`src/rtl/wb_pkg.sv`:
```
// Shared encodings and constants for the MEM/WB writeback stage.
package wb_pkg;

    typedef enum logic [1:0] {
        RDST_RD   = 2'd0,
        RDST_RT   = 2'd1,
        RDST_LINK = 2'd2,
        RDST_RSV  = 2'd3
    } rdst_e;

    typedef enum logic [1:0] {
        RWD_ALU  = 2'd0,
        RWD_MEM  = 2'd1,
        RWD_LINK = 2'd2,
        RWD_RSV  = 2'd3
    } rwd_e;

    typedef enum logic [1:0] {
        SIZE_B   = 2'd0,
        SIZE_H   = 2'd1,
        SIZE_W   = 2'd2,
        SIZE_RSV = 2'd3
    } size_e;

    localparam int PC_LINK_OFS = 8;

endpackage

```
`src/rtl/wb_stage_if.sv`:
```
// MEM->WB bus plus regfile write port, forwarding tap and retire counter.
interface wb_stage_if #(
    parameter int DATA_W   = 32,
    parameter int REG_AW   = 5,
    parameter int RETIRE_W = 32
);
    // Handshake: an instruction transfers on a rising edge where mem_valid && mem_ready;
    // mem_ready is simply !wb_stall, and wb_flush discards whatever would have transferred.
    logic              mem_valid;
    logic              mem_ready;
    logic              wb_stall;
    logic              wb_flush;
    logic [DATA_W-1:0] mem_o;
    logic [DATA_W-1:0] mem_d;
    logic [DATA_W-1:0] mem_pc;
    logic [31:0]       mem_insn;
    logic              mem_rwe;
    logic [1:0]        mem_rdst;
    logic [1:0]        mem_rwd;
    logic [1:0]        mem_size;
    logic              mem_sext;

    logic                rf_we;
    logic [REG_AW-1:0]   rf_waddr;
    logic [DATA_W-1:0]   rf_wdata;
    logic                fwd_valid;
    logic [REG_AW-1:0]   fwd_addr;
    logic [DATA_W-1:0]   fwd_data;
    logic [RETIRE_W-1:0] retire_cnt;

    modport master (
        output mem_valid, wb_stall, wb_flush, mem_o, mem_d, mem_pc, mem_insn,
               mem_rwe, mem_rdst, mem_rwd, mem_size, mem_sext,
        input  mem_ready, rf_we, rf_waddr, rf_wdata, fwd_valid, fwd_addr,
               fwd_data, retire_cnt
    );

    modport slave (
        input  mem_valid, wb_stall, wb_flush, mem_o, mem_d, mem_pc, mem_insn,
               mem_rwe, mem_rdst, mem_rwd, mem_size, mem_sext,
        output mem_ready, rf_we, rf_waddr, rf_wdata, fwd_valid, fwd_addr,
               fwd_data, retire_cnt
    );

endinterface

```
`src/rtl/wb_load_align.sv`:
```
// Sub-word load lane select and zero/sign extension (used under WB_LOAD_ALIGN_EN).
module wb_load_align
    import wb_pkg::*;
#(
    parameter int DATA_W = 32
) (
    input  logic [DATA_W-1:0] d,
    input  logic [1:0]        lane,
    input  logic [1:0]        size,
    input  logic              sext,
    output logic [DATA_W-1:0] q
);

    logic [7:0]  byte_v;
    logic [15:0] half_v;

    always_comb begin
        byte_v = d[{lane, 3'b000} +: 8];
        half_v = lane[1] ? d[31:16] : d[15:0];
        q      = d;
        case (size_e'(size))
            SIZE_B:  q = {{(DATA_W-8){sext & byte_v[7]}}, byte_v};
            SIZE_H:  q = {{(DATA_W-16){sext & half_v[15]}}, half_v};
            default: q = d;
        endcase
    end

endmodule

```
`src/rtl/wb_stage.sv`:
```
// Registered MEM/WB stage: selects write data/address at capture, writes the regfile once per
// instruction, exposes a forwarding tap and a retire counter. Optional macro: WB_LOAD_ALIGN_EN.
module wb_stage
    import wb_pkg::*;
#(
    parameter int DATA_W   = 32,
    parameter int REG_AW   = 5,
    parameter int LINK_REG = 31,
    parameter int RETIRE_W = 32
) (
    input logic       clk,
    input logic       reset,
    wb_stage_if.slave bus
);

    logic [DATA_W-1:0]   load_data;
    logic [DATA_W-1:0]   sel_data;
    logic [REG_AW-1:0]   sel_addr;
    logic                sel_rwe;

    logic                valid_q;
    logic                rwe_q;
    logic                written_q;
    logic [REG_AW-1:0]   addr_q;
    logic [DATA_W-1:0]   data_q;
    logic [RETIRE_W-1:0] retire_q;

`ifdef WB_LOAD_ALIGN_EN
    wb_load_align #(.DATA_W(DATA_W)) u_align (
        .d    (bus.mem_d),
        .lane (bus.mem_o[1:0]),
        .size (bus.mem_size),
        .sext (bus.mem_sext),
        .q    (load_data)
    );
`else
    logic unused_load;
    assign unused_load = ^{bus.mem_size, bus.mem_sext};
    assign load_data   = bus.mem_d;
`endif

    logic unused_insn;
    assign unused_insn = ^{bus.mem_insn[31:21], bus.mem_insn[10:0]};

    always_comb begin
        sel_addr = '0;
        case (rdst_e'(bus.mem_rdst))
            RDST_RD:   sel_addr = REG_AW'(bus.mem_insn[15:11]);
            RDST_RT:   sel_addr = REG_AW'(bus.mem_insn[20:16]);
            RDST_LINK: sel_addr = REG_AW'(LINK_REG);
            default:   sel_addr = '0;
        endcase

        // r0 and the reserved destination never reach the regfile.
        sel_rwe = bus.mem_rwe && (rdst_e'(bus.mem_rdst) != RDST_RSV) && (sel_addr != '0);

        sel_data = '0;
        case (rwd_e'(bus.mem_rwd))
            RWD_ALU:  sel_data = bus.mem_o;
            RWD_MEM:  sel_data = load_data;
            RWD_LINK: sel_data = bus.mem_pc + DATA_W'(PC_LINK_OFS);
            default:  sel_data = '0;
        endcase
    end

    always_ff @(posedge clk or posedge reset) begin
        if (reset) begin
            valid_q   <= 1'b0;
            rwe_q     <= 1'b0;
            written_q <= 1'b0;
            addr_q    <= '0;
            data_q    <= '0;
            retire_q  <= '0;
        end else begin
            if (valid_q && !written_q && !bus.wb_flush)
                retire_q <= retire_q + RETIRE_W'(1);

            if (bus.wb_flush) begin
                valid_q   <= 1'b0;
                written_q <= 1'b0;
            end else if (bus.wb_stall) begin
                // A held entry has already written/retired after its first resident cycle.
                written_q <= written_q | valid_q;
            end else begin
                valid_q   <= bus.mem_valid;
                written_q <= 1'b0;
                rwe_q     <= sel_rwe;
                addr_q    <= sel_addr;
                data_q    <= sel_data;
            end
        end
    end

    assign bus.mem_ready  = !bus.wb_stall;
    assign bus.rf_we      = valid_q && rwe_q && !written_q;
    assign bus.rf_waddr   = addr_q;
    assign bus.rf_wdata   = data_q;
    assign bus.fwd_valid  = valid_q && rwe_q;
    assign bus.fwd_addr   = addr_q;
    assign bus.fwd_data   = data_q;
    assign bus.retire_cnt = retire_q;

endmodule
```
`src/flat_wrapper.sv`:
```
// flat-port wrapper written by rule: the top's interface ports become plain ports
module wb_stage_flat import wb_pkg::*;
#(
    parameter int DATA_W   = 32,
    parameter int REG_AW   = 5,
    parameter int LINK_REG = 31,
    parameter int RETIRE_W = 32
)
  (clk, reset, bus_mem_valid, bus_wb_stall, bus_wb_flush, bus_mem_o, bus_mem_d, bus_mem_pc, bus_mem_insn, bus_mem_rwe, bus_mem_rdst, bus_mem_rwd, bus_mem_size, bus_mem_sext, bus_mem_ready, bus_rf_we, bus_rf_waddr, bus_rf_wdata, bus_fwd_valid, bus_fwd_addr, bus_fwd_data, bus_retire_cnt);
  wb_stage_if #(.DATA_W(DATA_W), .REG_AW(REG_AW), .RETIRE_W(RETIRE_W)) bus_i ();
  input logic clk;
  input logic reset;
  input wire logic [$bits(bus_i.mem_valid)-1:0] bus_mem_valid;
  input wire logic [$bits(bus_i.wb_stall)-1:0] bus_wb_stall;
  input wire logic [$bits(bus_i.wb_flush)-1:0] bus_wb_flush;
  input wire logic [$bits(bus_i.mem_o)-1:0] bus_mem_o;
  input wire logic [$bits(bus_i.mem_d)-1:0] bus_mem_d;
  input wire logic [$bits(bus_i.mem_pc)-1:0] bus_mem_pc;
  input wire logic [$bits(bus_i.mem_insn)-1:0] bus_mem_insn;
  input wire logic [$bits(bus_i.mem_rwe)-1:0] bus_mem_rwe;
  input wire logic [$bits(bus_i.mem_rdst)-1:0] bus_mem_rdst;
  input wire logic [$bits(bus_i.mem_rwd)-1:0] bus_mem_rwd;
  input wire logic [$bits(bus_i.mem_size)-1:0] bus_mem_size;
  input wire logic [$bits(bus_i.mem_sext)-1:0] bus_mem_sext;
  output wire logic [$bits(bus_i.mem_ready)-1:0] bus_mem_ready;
  output wire logic [$bits(bus_i.rf_we)-1:0] bus_rf_we;
  output wire logic [$bits(bus_i.rf_waddr)-1:0] bus_rf_waddr;
  output wire logic [$bits(bus_i.rf_wdata)-1:0] bus_rf_wdata;
  output wire logic [$bits(bus_i.fwd_valid)-1:0] bus_fwd_valid;
  output wire logic [$bits(bus_i.fwd_addr)-1:0] bus_fwd_addr;
  output wire logic [$bits(bus_i.fwd_data)-1:0] bus_fwd_data;
  output wire logic [$bits(bus_i.retire_cnt)-1:0] bus_retire_cnt;
  assign bus_i.mem_valid = bus_mem_valid;
  assign bus_i.wb_stall = bus_wb_stall;
  assign bus_i.wb_flush = bus_wb_flush;
  assign bus_i.mem_o = bus_mem_o;
  assign bus_i.mem_d = bus_mem_d;
  assign bus_i.mem_pc = bus_mem_pc;
  assign bus_i.mem_insn = bus_mem_insn;
  assign bus_i.mem_rwe = bus_mem_rwe;
  assign bus_i.mem_rdst = bus_mem_rdst;
  assign bus_i.mem_rwd = bus_mem_rwd;
  assign bus_i.mem_size = bus_mem_size;
  assign bus_i.mem_sext = bus_mem_sext;
  assign bus_mem_ready = bus_i.mem_ready;
  assign bus_rf_we = bus_i.rf_we;
  assign bus_rf_waddr = bus_i.rf_waddr;
  assign bus_rf_wdata = bus_i.rf_wdata;
  assign bus_fwd_valid = bus_i.fwd_valid;
  assign bus_fwd_addr = bus_i.fwd_addr;
  assign bus_fwd_data = bus_i.fwd_data;
  assign bus_retire_cnt = bus_i.retire_cnt;
  wb_stage #(.DATA_W(DATA_W), .REG_AW(REG_AW), .LINK_REG(LINK_REG), .RETIRE_W(RETIRE_W)) u_core (.clk(clk), .reset(reset), .bus(bus_i));
endmodule
```
`config.mk`:
```
export PLATFORM = asap7
export DESIGN_NAME = wb_stage_flat
export DESIGN_NICKNAME = d
export VERILOG_FILES = /design/src/rtl/wb_pkg.sv /design/src/rtl/wb_stage_if.sv /design/src/rtl/wb_load_align.sv /design/src/rtl/wb_stage.sv /design/src/flat_wrapper.sv
export SDC_FILE = /design/constraint.sdc
export NUM_CORES = 1
export LEC_CHECK = 0
export BUFFER_PORTS_ARGS = -buffer_cell BUFx2_ASAP7_75t_R
export CAP_MARGIN = 5
export CORE_AREA = 1 1 10.9 16
export CORNER = TC
export CTS_CLUSTER_DIAMETER = 15
export CTS_CLUSTER_SIZE = 25
export DETAILED_ROUTE_END_ITERATION = 10
export DIE_AREA = 0 0 11.9 17
export PLACE_DENSITY_LB_ADDON = 0.1
export SKIP_LAST_GASP = 1
export SLEW_MARGIN = 20
export SYNTH_ARGS = -nofsm -noshare
export SYNTH_HDL_FRONTEND = slang
export SYNTH_SLANG_ARGS = --single-unit
```
`constraint.sdc`:
```
# times in ps, capacitances in fF
create_clock -name clk -period 410 [get_ports clk]
set_input_delay 20.5 -clock clk [delete_from_list [all_inputs] [get_ports clk]]
set_output_delay 20.5 -clock clk [all_outputs]
set_load 1 [all_outputs]
```
==> metrics.yaml, run 1 <==
grt_max_degree: 42
synth_cells: 536
synth_top_area_frac: 0.384
remaining_drc_errors: 0
numClockSinks: 72
worst_pin_slew_ps: 185
setup_ws_ps: 85.5
rsz0062_at_grt: "false"
cts_buffers: 9
cts_tree: "built"
dieWidth_microns: 11.9
final_common_cell: "BUFx2"
m4_length_microns: 195
cp-start-kind: "flop"
skew_ps: 4.12
relSlewSlack: 0.422
wl_m3_microns: 918
p_int_w: 0.000385
hold_path_end: "u_core.bus.fwd_data[26]"
power_per_cell_area_nw_per_um2: 6240
vdd_drop_max_mv: 2.77
fin_crit_ps: 325
post-place-ws_ps: 91.7
dieArea_sq_um: 202
power_frac_comb: 0.364
fp-row-count: 55
area_growth_pct: 31.5
worstHoldPathType: "in -> reg"
grt_pass1_wl_microns: 2840
wl_microns: 1800
dp_hpwl_microns: 1470
endpoint_kind: "flop"
antenna_cells: 0
rrSetupSlack_ps: 85
grt-ovfl-total: 0
io_pins: 250
synth_area_leader_cell: "DFFASRHQNx1"
finalCritPeriodShare: 0.792
finalPower_w: 0.000583
wl_per_cell_microns: 1.94
clk_latency_ps: 63
start_util: 0.487
status: "complete, no violations"
power.switching_w: 0.000198
grt_pass1_vias: 6119
yosysUniqueCellTypes: 30
final_cell_mix: "247 x BUFx2, 83 x INVx1, 72 x DFFASRHQNx1, 72 x TIEHIx1, 45 x AO21x1"
max_freq_mhz: 3080
ys_seq_elements: 72
worstPathRequired_ps: 456
drt_iter0_markers: 122
power_frac_clock: 0.236
cts_buffer_depth: 2
avgSynthCellArea_sq_um: 0.133
via_count: 6061
yosysWarnings: 1
gp_congestion: 0.589
wl_m2_microns: 549
nets: 954
path_class: "reg -> reg"
r2r_end: "u_core.bus.retire_cnt[30]"
r2r_start: "u_core.bus.retire_cnt[0]"
port_buffers: 224
whs_path_depth: 4
hold_violations: 0
syn-cell-area_sq_um: 71.1
via_per_inst: 6.53
coreArea_sq_um: 146
ys_seq_area_frac: 0.384
cts-root-buf: "BUFx4"
worst_ep_arrival_time_ps: 371
r2r_cells: 6
track_usage: 0.109
maxCapViolCount: 0
synth_area_leaders: "DFFASRHQNx1 38%, XNOR2x2 8.1%, BUFx2 5.6%, AO21x1 5.5%, INVx1 5.2%"
crit_fanout: 9
leakagePower_nw: 62.5
seq_power_share: 0.400
cts-htree-levels: 3
fp.dieH_microns: 17
drv_slew: 0
postCtsSetupBuffers: 0
drive_gt1_frac: 0.487
netSwitchingFraction: 0.339
hp-start: "bus_mem_o[26]"
finalSetupViolCount: 0
path_clk_slew_ps: 25
fin_setup_tns_ps: 0
ant_nets: 0
first_pass_iters: 4
## stage by stage
| stage | hold WS [ps] | cell area (sq um) | std cells | utilization |
|---|---|---|---|---|
| floorplan | 33.3 | 74.2 | 607 | - |
| global placement | 55.2 | 90.0 | 890 | 0.617 |
| detailed placement | 55.9 | 90.0 | 890 | 0.617 |
| CTS | 0.275 | 93.5 | 928 | 0.641 |
| global route | 0.0231 | 93.5 | 928 | 0.641 |
| finish | 1.07 | 93.5 | 928 | 0.641 |
## power by group through the flow
stage / Sequential [W] / Combinational (W) / Clock (W)
global placement: 0.000237 / 0.000207 / 0
finish: 0.000233 / 0.000212 / 0.000138
global route: 0.000235 / 0.000224 / 0.000145
detailed placement: 0.000239 / 0.000209 / 0
floorplan: 0.000236 / 0.000137 / 0
CTS: 0.000233 / 0.000214 / 0.000140
## timing repair
item	4_1_cts	5_1_grt
endpoints found under the hold margin	35	0
hold buffers	22	0
resized for setup	0	0
## synth_stat cells, drive strengths merged
library cell / n
AND2: 41
AND3: 21
AND4: 20
AND5: 3
AO21: 45
AO22: 8
AO221: 21
AO222: 2
AO32: 1
AOI21: 15
AOI22: 1
BUF: 57
DFFASRHQN: 72
INV: 84
NAND2: 6
NOR2: 5
NOR3: 1
OA21: 22
OA211: 1
OA22: 4
OAI21: 3
OR2: 10
OR3: 21
OR4: 13
OR5: 6
TIEHI: 1
XNOR2: 39
XOR2: 13
## cell families after synthesis
logic type,after synthesis,synth area share
buffers and inverters,141,0.112
DFF,72,0.384
AOI/OAI and AO/OA,123,0.193
other,1,0.000615
and+or+nand+nor,147,0.192
xor gates and xnor gates,52,0.118
## state kept, by name (all words and copies together) (netlist names)
register and cells:
u_core.bus.fwd_addr 5, u_core.bus.fwd_data 32, u_core.bus.retire_cnt 32, u_core.rwe_q 1
u_core.valid_q 1, u_core.written_q 1
## per-layer routing
metal | GRT usage | up-vias | part of all wire
M7 | 0 | - | 0
M6 | 0 | 0 | 0
M5 | 0.0488 | 0 | 0.075
M4 | 0.0420 | 138 | 0.11
M3 | 0.232 | 460 | 0.51
M2 | 0.210 | 3192 | 0.31
M1 | - | 2271 | -
## layout make-up
cell class	instances	area [sq um]
Tap cell	110	3.21
Clock inverter	5	0.671
Inverter	84	3.69
Multi-Input combinational cell	322	35.8
Fill cell	878	52.5
Clock buffer	11	1.20
Timing Repair Buffer	252	18.5
Tie cell	72	3.15
Sequential cell	72	27.3
## worst max-delay path: stages, from the launching register on
cell and delay, ps:
DFFASRHQNx1 73, OR3x1 35, OR4x1 43, BUFx3 29
OR4x1 50, OR4x1 46, XNOR2x2 31
## worst max path at each step
stage	startpoint	to	slack (ps)
2_1_floorplan	u_core.bus.retire_cnt[0]	u_core.bus.retire_cnt[24]	98
3_3_place_gp	u_core.bus.retire_cnt[5]	u_core.bus.retire_cnt[24]	94
3_5_place_dp	u_core.bus.retire_cnt[5]	u_core.bus.retire_cnt[31]	92
4_1_cts	u_core.bus.retire_cnt[0]	u_core.bus.retire_cnt[30]	86
5_1_grt	u_core.bus.retire_cnt[0]	u_core.bus.retire_cnt[30]	78
6_report	u_core.bus.retire_cnt[0]	u_core.bus.retire_cnt[30]	85
No activity file was read; power rests on OpenSTA's default activity.
==> run 2, diff against run 1 <==
--- a/config.mk
+++ b/config.mk
@@ -5,14 +5,15 @@
 export SDC_FILE = /design/constraint.sdc
 export NUM_CORES = 1
 export LEC_CHECK = 0
+export ABC_AREA = 1
 export BUFFER_PORTS_ARGS = -buffer_cell BUFx2_ASAP7_75t_R
 export CAP_MARGIN = 5
-export CORE_AREA = 1 1 10.9 16
+export CORE_AREA = 1 1 11.5 16.9
 export CORNER = TC
 export CTS_CLUSTER_DIAMETER = 15
 export CTS_CLUSTER_SIZE = 25
 export DETAILED_ROUTE_END_ITERATION = 10
-export DIE_AREA = 0 0 11.9 17
+export DIE_AREA = 0 0 12.5 17.9
 export PLACE_DENSITY_LB_ADDON = 0.1
 export SKIP_LAST_GASP = 1
 export SLEW_MARGIN = 20
==> constraint.sdc (replaced) <==
# times in ps, capacitances in fF
create_clock -name clk -period 308 [get_ports clk]
set_input_delay 15.4 -clock clk [delete_from_list [all_inputs] [get_ports clk]]
set_output_delay 15.4 -clock clk [all_outputs]
set_load 1 [all_outputs]
==> run 2 against run 1 <==
  * Routed wire length up 19%
  * Clock power rose by 19%
  * Register-to-register slack lost 68 ps
  * Utilization is 6.0 points higher
  * First-iteration DRC count grew 82%
  * Highest routed layer unchanged
  * Non-clock buffer count grew 110
  * Clock-buffer cell count decreased by 1
==> metrics.yaml, run 2 <==
coreArea_sq_um: 163  # +12%
drive_gt1_frac: 0.438  # -0.0486
async_flop_share: 1.00  # unchanged
synth_top_area_frac: 0.327  # -0.0572
skew_ps: 4.66  # +0.540 ps
synth_area_leader_cell: "DFFASRHQNx1"
leakagePower_nw: 79.0  # +26%
fin_crit_ps: 291  # -33.8 ps
cts-htree-levels: 3  # unchanged
postCtsSetupBuffers: 0  # unchanged
worstPathRequired_ps: 353  # -103 ps
cts-root-buf: "BUFx4"
area_growth_pct: 36.9
ys_seq_elements: 72  # unchanged
fin_area_sq_um: 114  # +22%
port_buffers: 224  # unchanged
worst_pin_slew_ps: 149  # -35.5 ps
wl_per_cell_microns: 1.83  # -5.4%
power_per_cell_area_nw_per_um2: 6970  # +12%
relSlewSlack: 0.533  # +0.111
use_m4: 0.0287  # -0.0133
synth_area_leaders: "DFFASRHQNx1 33%, NOR2x1 10%, NAND2x1 7.8%, AOI221x1 6.1%, INVx1 5.6%"
max_freq_mhz: 3440  # +12%
syn-cell-area_sq_um: 83.5  # +17%
cts_buffer_depth: 2  # unchanged
hold_violations: 0  # unchanged
use_m3: 0.274  # +0.0426
grt_pass1_wl_microns: 3340  # +18%
yosysUniqueCellTypes: 33  # +10%
status: "complete, no violations"
synth_cells: 652  # +22%
fin_util: 0.700  # +0.0597
synth.top_cells.by_count: "106 x INVx1, 99 x NOR2x1, 74 x NAND2x1, 72 x DFFASRHQNx1, 50 x BUFx2"
wl_microns: 2130  # +19%
endpoint_kind: "flop"
clk_latency_ps: 63  # about the same
via_count: 7185  # +19%
fp.dieH_microns: 17.9  # +5.3%
nets: 1185  # +24%
synth-main-ff-cell: "DFFASRHQNx1"
grt-ovfl-total: 0  # unchanged
worst_ep_arrival_time_ps: 336  # -35 ps
final_cell_mix: "355 x BUFx2, 104 x INVx1, 99 x NOR2x1, 74 x NAND2x1"
grt_pass1_vias: 7331  # +20%
final_common_cell: "BUFx2"
dp_hpwl_microns: 1710  # +17%
gp_congestion: 0.545  # -7.4%
io_pins: 250  # unchanged
cp-start-kind: "flop"
path_clk_slew_ps: 25  # about the same
cts_tree: "built"
fin_setup_tns_ps: 0  # unchanged
ys_seq_area_frac: 0.327  # -0.0572
crit_fanout: 7  # -2
dieWidth_microns: 12.5  # +5.0%
drv_slew: 0  # unchanged
ant_nets: 0  # unchanged
maxCapViolCount: 0  # unchanged
top_usage_layer: "M3"
remaining_drc_errors: 0  # unchanged
rsz0062_at_grt: "false"
fillCellCount: 914  # +4.1%
vdd_drop_max_mv: 3.82  # +38%
drt_iter0_markers: 222  # +82%
numClockSinks: 72  # unchanged
cts_buffers: 9  # unchanged
gr-usage-m2: 0.205  # -0.00510
first_pass_iters: 3  # -1
synth.most_common_cell: "INVx1"
finalSetupViolCount: 0  # unchanged
dieArea_sq_um: 224  # +11%
fp-row-count: 58  # +5.5%
yosysWarnings: 1  # unchanged
antenna_cells: 0  # unchanged
path_class: "reg -> reg"
start_util: 0.512  # +0.0247
via_per_inst: 6.17  # -5.5%
worstHoldPathType: "in -> reg"
track_usage: 0.116  # +0.00754
grt_max_degree: 73  # +74%
finalCritPeriodShare: 0.944  # +0.153
avgSynthCellArea_sq_um: 0.128  # -3.4%
dpl_cell_area_sq_um: 103  # +15%
run 2: timing repair:
action	CTS	global route
gates resized for setup	0	0
hold buffers	130	0
endpoints found under the hold margin	112	0
run 2: per-stage QoR:
stage	power, W	instances	hold slack, ps	worst slack (ps)
after floorplan	0.000496	723	21.2	42.2
after global placement	0.000593	1019	40.6	30.4
after detailed placement	0.000598	1019	40.7	21.9
after CTS	0.000799	1164	2.01	17.4
after global routing	0.000825	1164	0.0501	8.18
final	0.000796	1164	3.99	17.2
run 2: metal layers:
metal  up-vias  wire length [microns]
M1        2775                      -
M2        3829                    608
M3         416                   1200
M4         165                    164
M5           0                    158
M6           0                      0
M7           -                      0
run 2: kinds of logic (layout without fill, tap and decap cells):
logic type | after synthesis | after routing | synth area share
compound gates | 125 | 125 | 0.200
other cells | 1 | 72 | 0.000524
simple gates | 266 | 266 | 0.320
xor+xnor | 25 | 25 | 0.0480
buf+inv | 163 | 488 | 0.105
flops | 72 | 72 | 0.327
run 2: path summary, 6_finish.rpt:
path / endpoint / slack, ps / depth (start not counted) / startpoint
max: u_core.bus.retire_cnt[26] / 17 / 8 / u_core.bus.retire_cnt[1]
min: u_core.bus.fwd_addr[2] / 4 / 5 / bus_mem_insn[18]
max reg2reg: u_core.bus.retire_cnt[26] / 17 / 8 / u_core.bus.retire_cnt[1]
min reg2reg: u_core.bus.fwd_addr[4] / 57 / 1 / u_core.bus.fwd_addr[4]
max in group asynchronous: u_core.bus.fwd_data[12] / 244 / 5 / reset
min in group asynchronous: u_core.bus.retire_cnt[8] / 9 / 5 / reset
run 2: report_power, final:
part           total [W]  leakage [nW]  internal [W]  switching (W)
clock network   0.000164          1.60     0.0000633       0.000101
logic           0.000329          64.7      0.000161       0.000167
registers       0.000303          12.6      0.000270      0.0000330
run 2: cell type report:
class | count | area [sq um] | area share
Tap cell | 116 | 3.38 | 0.0296
Multi-Input combinational cell | 416 | 47.4 | 0.415
Sequential cell | 72 | 27.3 | 0.239
Clock inverter | 5 | 0.408 | 0.00357
Timing Repair Buffer | 362 | 26.7 | 0.233
Tie cell | 72 | 3.15 | 0.0276
Clock buffer | 10 | 0.991 | 0.00867
Inverter | 111 | 4.96 | 0.0434
run 2: worst max-delay path: stages, from the launching register on:
cell and delay (ps):
DFFASRHQNx1 85, NOR3x2 34, NAND2x1 23, INVx2 22, NAND2x2 17, NOR2x1 13, NAND2x1 24, NOR2x1 18
XOR2x2 35
==> run 3, diff against run 2 <==
--- a/config.mk
+++ b/config.mk
@@ -5,15 +5,14 @@
 export SDC_FILE = /design/constraint.sdc
 export NUM_CORES = 1
 export LEC_CHECK = 0
-export ABC_AREA = 1
-export BUFFER_PORTS_ARGS = -buffer_cell BUFx2_ASAP7_75t_R
+export BUFFER_PORTS_ARGS = -buffer_cell BUFx4_ASAP7_75t_R
 export CAP_MARGIN = 5
-export CORE_AREA = 1 1 11.5 16.9
+export CORE_AREA = 1 1 10.9 16
 export CORNER = TC
 export CTS_CLUSTER_DIAMETER = 15
 export CTS_CLUSTER_SIZE = 25
 export DETAILED_ROUTE_END_ITERATION = 10
-export DIE_AREA = 0 0 12.5 17.9
+export DIE_AREA = 0 0 11.9 17
 export PLACE_DENSITY_LB_ADDON = 0.1
 export SKIP_LAST_GASP = 1
 export SLEW_MARGIN = 20
==> run 3 against run 2 <==
  * Maximum frequency shrank 4.9%
  * Die area decreased by 9.6%
  * Clock-buffer cell count grew 1
  * Via count decreased by 15%
  * Utilization fell by 0.14 points
  * Clock skew shrank 0.84 ps
  * Worst hold slack got worse by 1.3 ps
  * Sequential power about the same
  * Combinational power up 11%
  * Largest cell class unchanged
==> metrics.yaml, run 3 (same netlist as run 1, synthesis figures left out) <==
max_freq_mhz: 3270  # -4.9%
antenna_cells: 0  # unchanged
cts_buffers: 9  # unchanged
hold_violations: 0  # unchanged
fillCellCount: 807  # -12%
drive_gt1_frac: 0.502  # +0.0638
dieArea_sq_um: 202  # -9.6%
io_pins: 250  # unchanged
grt_max_degree: 47  # -36%
nets: 977  # -18%
cts_tree: "built"
path_clk_slew_ps: 26  # about the same
final_cell_mix: "233 x BUFx4, 83 x INVx1, 72 x DFFASRHQNx1, 72 x TIEHIx1, 45 x AO21x1"
finalSetupViolCount: 0  # unchanged
start_util: 0.487  # -0.0247
wl_microns: 1850  # -13%
placed_cells: 908  # -11%
first_pass_iters: 4  # +1
cts_buffer_depth: 2  # unchanged
final_common_cell: "BUFx4"
leakagePower_nw: 77.9  # -1.4%
timing.hold.ws_ps: 2.71  # -1.28 ps
power_per_cell_area_nw_per_um2: 8350  # +20%
wl_m2_microns: 530  # -13%
remaining_drc_errors: 0  # unchanged
endpoint_kind: "flop"
via_count: 6083  # -15%
grt-ovfl-total: 0  # unchanged
coreArea_sq_um: 146  # -11%
gp_congestion: 0.594  # +9.0%
top_layer: "M5"
fp-row-count: 55  # -5.2%
m4_length_microns: 210  # +28%
rsz0062_at_grt: "true"
drv_slew: 0  # unchanged
status: "complete, no violations"
track_usage: 0.112  # -0.00457
relSlewSlack: 0.610  # +0.0770
maxCapViolCount: 0  # unchanged
worst_ep_arrival_time_ps: 353  # +17 ps
ant_nets: 0  # unchanged
wl_m3_microns: 973  # -19%
instances_no_fill: 951  # -18%
cts-htree-levels: 3  # unchanged
area_growth_pct: 43.5
drt_iter0_markers: 111  # -50%
worst_pin_slew_ps: 125  # -24.6 ps
fin_crit_ps: 306  # +15.0 ps
port_buffers: 224  # unchanged
fin_setup_tns_ps: 0  # unchanged
wl_per_cell_microns: 1.94  # +6.0%
grt_pass1_wl_microns: 2890  # -14%
fp.dieH_microns: 17  # -5.0%
worstPathRequired_ps: 355  # +2 ps
cts-root-buf: "BUFx4"
via_per_inst: 6.40  # +3.6%
finalCritPeriodShare: 0.993  # +0.0487
dieWidth_microns: 11.9  # -4.8%
path_class: "reg -> reg"
clk_latency_ps: 63  # about the same
cp-start-kind: "flop"
vdd_drop_max_mv: 3.51  # -8.2%
dp_hpwl_microns: 1510  # -12%
worstHoldPathType: "in -> reg"
numClockSinks: 72  # unchanged
crit_fanout: 5  # -2
skew_ps: 3.83  # -0.837 ps
grt_pass1_vias: 6179  # -16%
[run 3: cell count changes in the layout (fill, tap and decap cells not counted), moves of 22 or more]
| cell | change |
|---|---|
| BUFx4 | +224 |
| AO21x1 | +22 |
| XNOR2x2 | +35 |
| NOR2x1 | -94 |
| AND2x2 | +23 |
| NAND2x1 | -68 |
| BUFx2 | -330 |
| AOI221x1 | -25 |
[run 3: layout make-up]
cell class              instances  area, sq um  share of cell area
repair buffers                275         27.2               0.267
tie cells                      72         3.15              0.0309
clock inverters                 5        0.481             0.00472
well taps                     110         3.21              0.0314
inverters                      84         3.69              0.0362
clock buffers                  11         1.20              0.0117
multi-input cells             322         35.8               0.351
flip-flops and latches         72         27.3               0.268
[run 3: worst paths after layout]
check | start | end | slack, ps | cells after the start
setup / recovery | u_core.bus.retire_cnt[1] | u_core.bus.retire_cnt[30] | 2 | 6
hold / removal | bus_mem_o[29] | u_core.bus.fwd_data[29] | 3 | 4
max in group asynchronous | reset | u_core.bus.fwd_data[19] | 186 | 5
setup reg to reg | u_core.bus.retire_cnt[1] | u_core.bus.retire_cnt[30] | 2 | 6
min in group asynchronous | reset | u_core.bus.retire_cnt[6] | 17 | 4
hold reg to reg | u_core.bus.fwd_data[28] | u_core.bus.fwd_data[28] | 58 | 1
[run 3: worst max-delay path, stage by stage (launching register included)]
cell and delay [ps]:
DFFASRHQNx1 65, OR3x1 32, OR4x1 44, BUFx6f 23, OR4x1 51, OR4x1 43
XNOR2x2 30
[run 3: routing by layer]
| metal | vias up | global-route usage |
|---|---|---|
| M1 | 2316 | - |
| M2 | 3172 | 0.206 |
| M3 | 448 | 0.246 |
| M4 | 147 | 0.0426 |
| M5 | 0 | 0.0499 |
| M6 | 0 | 0 |
| M7 | - | 0 |
[run 3: report_power, final]
group | internal [W] | switching (W) | leakage, nW
registers | 0.000281 | 0.0000205 | 12.9
logic | 0.000222 | 0.000143 | 63.0
clock network | 0.0000783 | 0.000107 | 2.04
total | 0.000581 | 0.000270 | 77.9
[run 3: what timing repair did]
| item | in CTS | in global routing |
|---|---|---|
| setup buffers | 0 | 3 |
| endpoints found under the setup margin | 0 | 7 |
| hold buffers | 21 | 3 |
| hold endpoints to repair | 43 | 3 |
| gates resized for setup | 0 | 1 |
[run 3: stage by stage]
step,util,total power (W),cell area [sq um],setup slack [ps]
global placement,0.674,0.000665,98.3,7.57
finish,0.699,0.000852,102,2.24
global route,0.699,0.000881,102,-1.48
CTS,0.696,0.000856,102,1.62
floorplan,-,0.000496,74.2,-4.15
detailed placement,0.674,0.000669,98.3,2.32
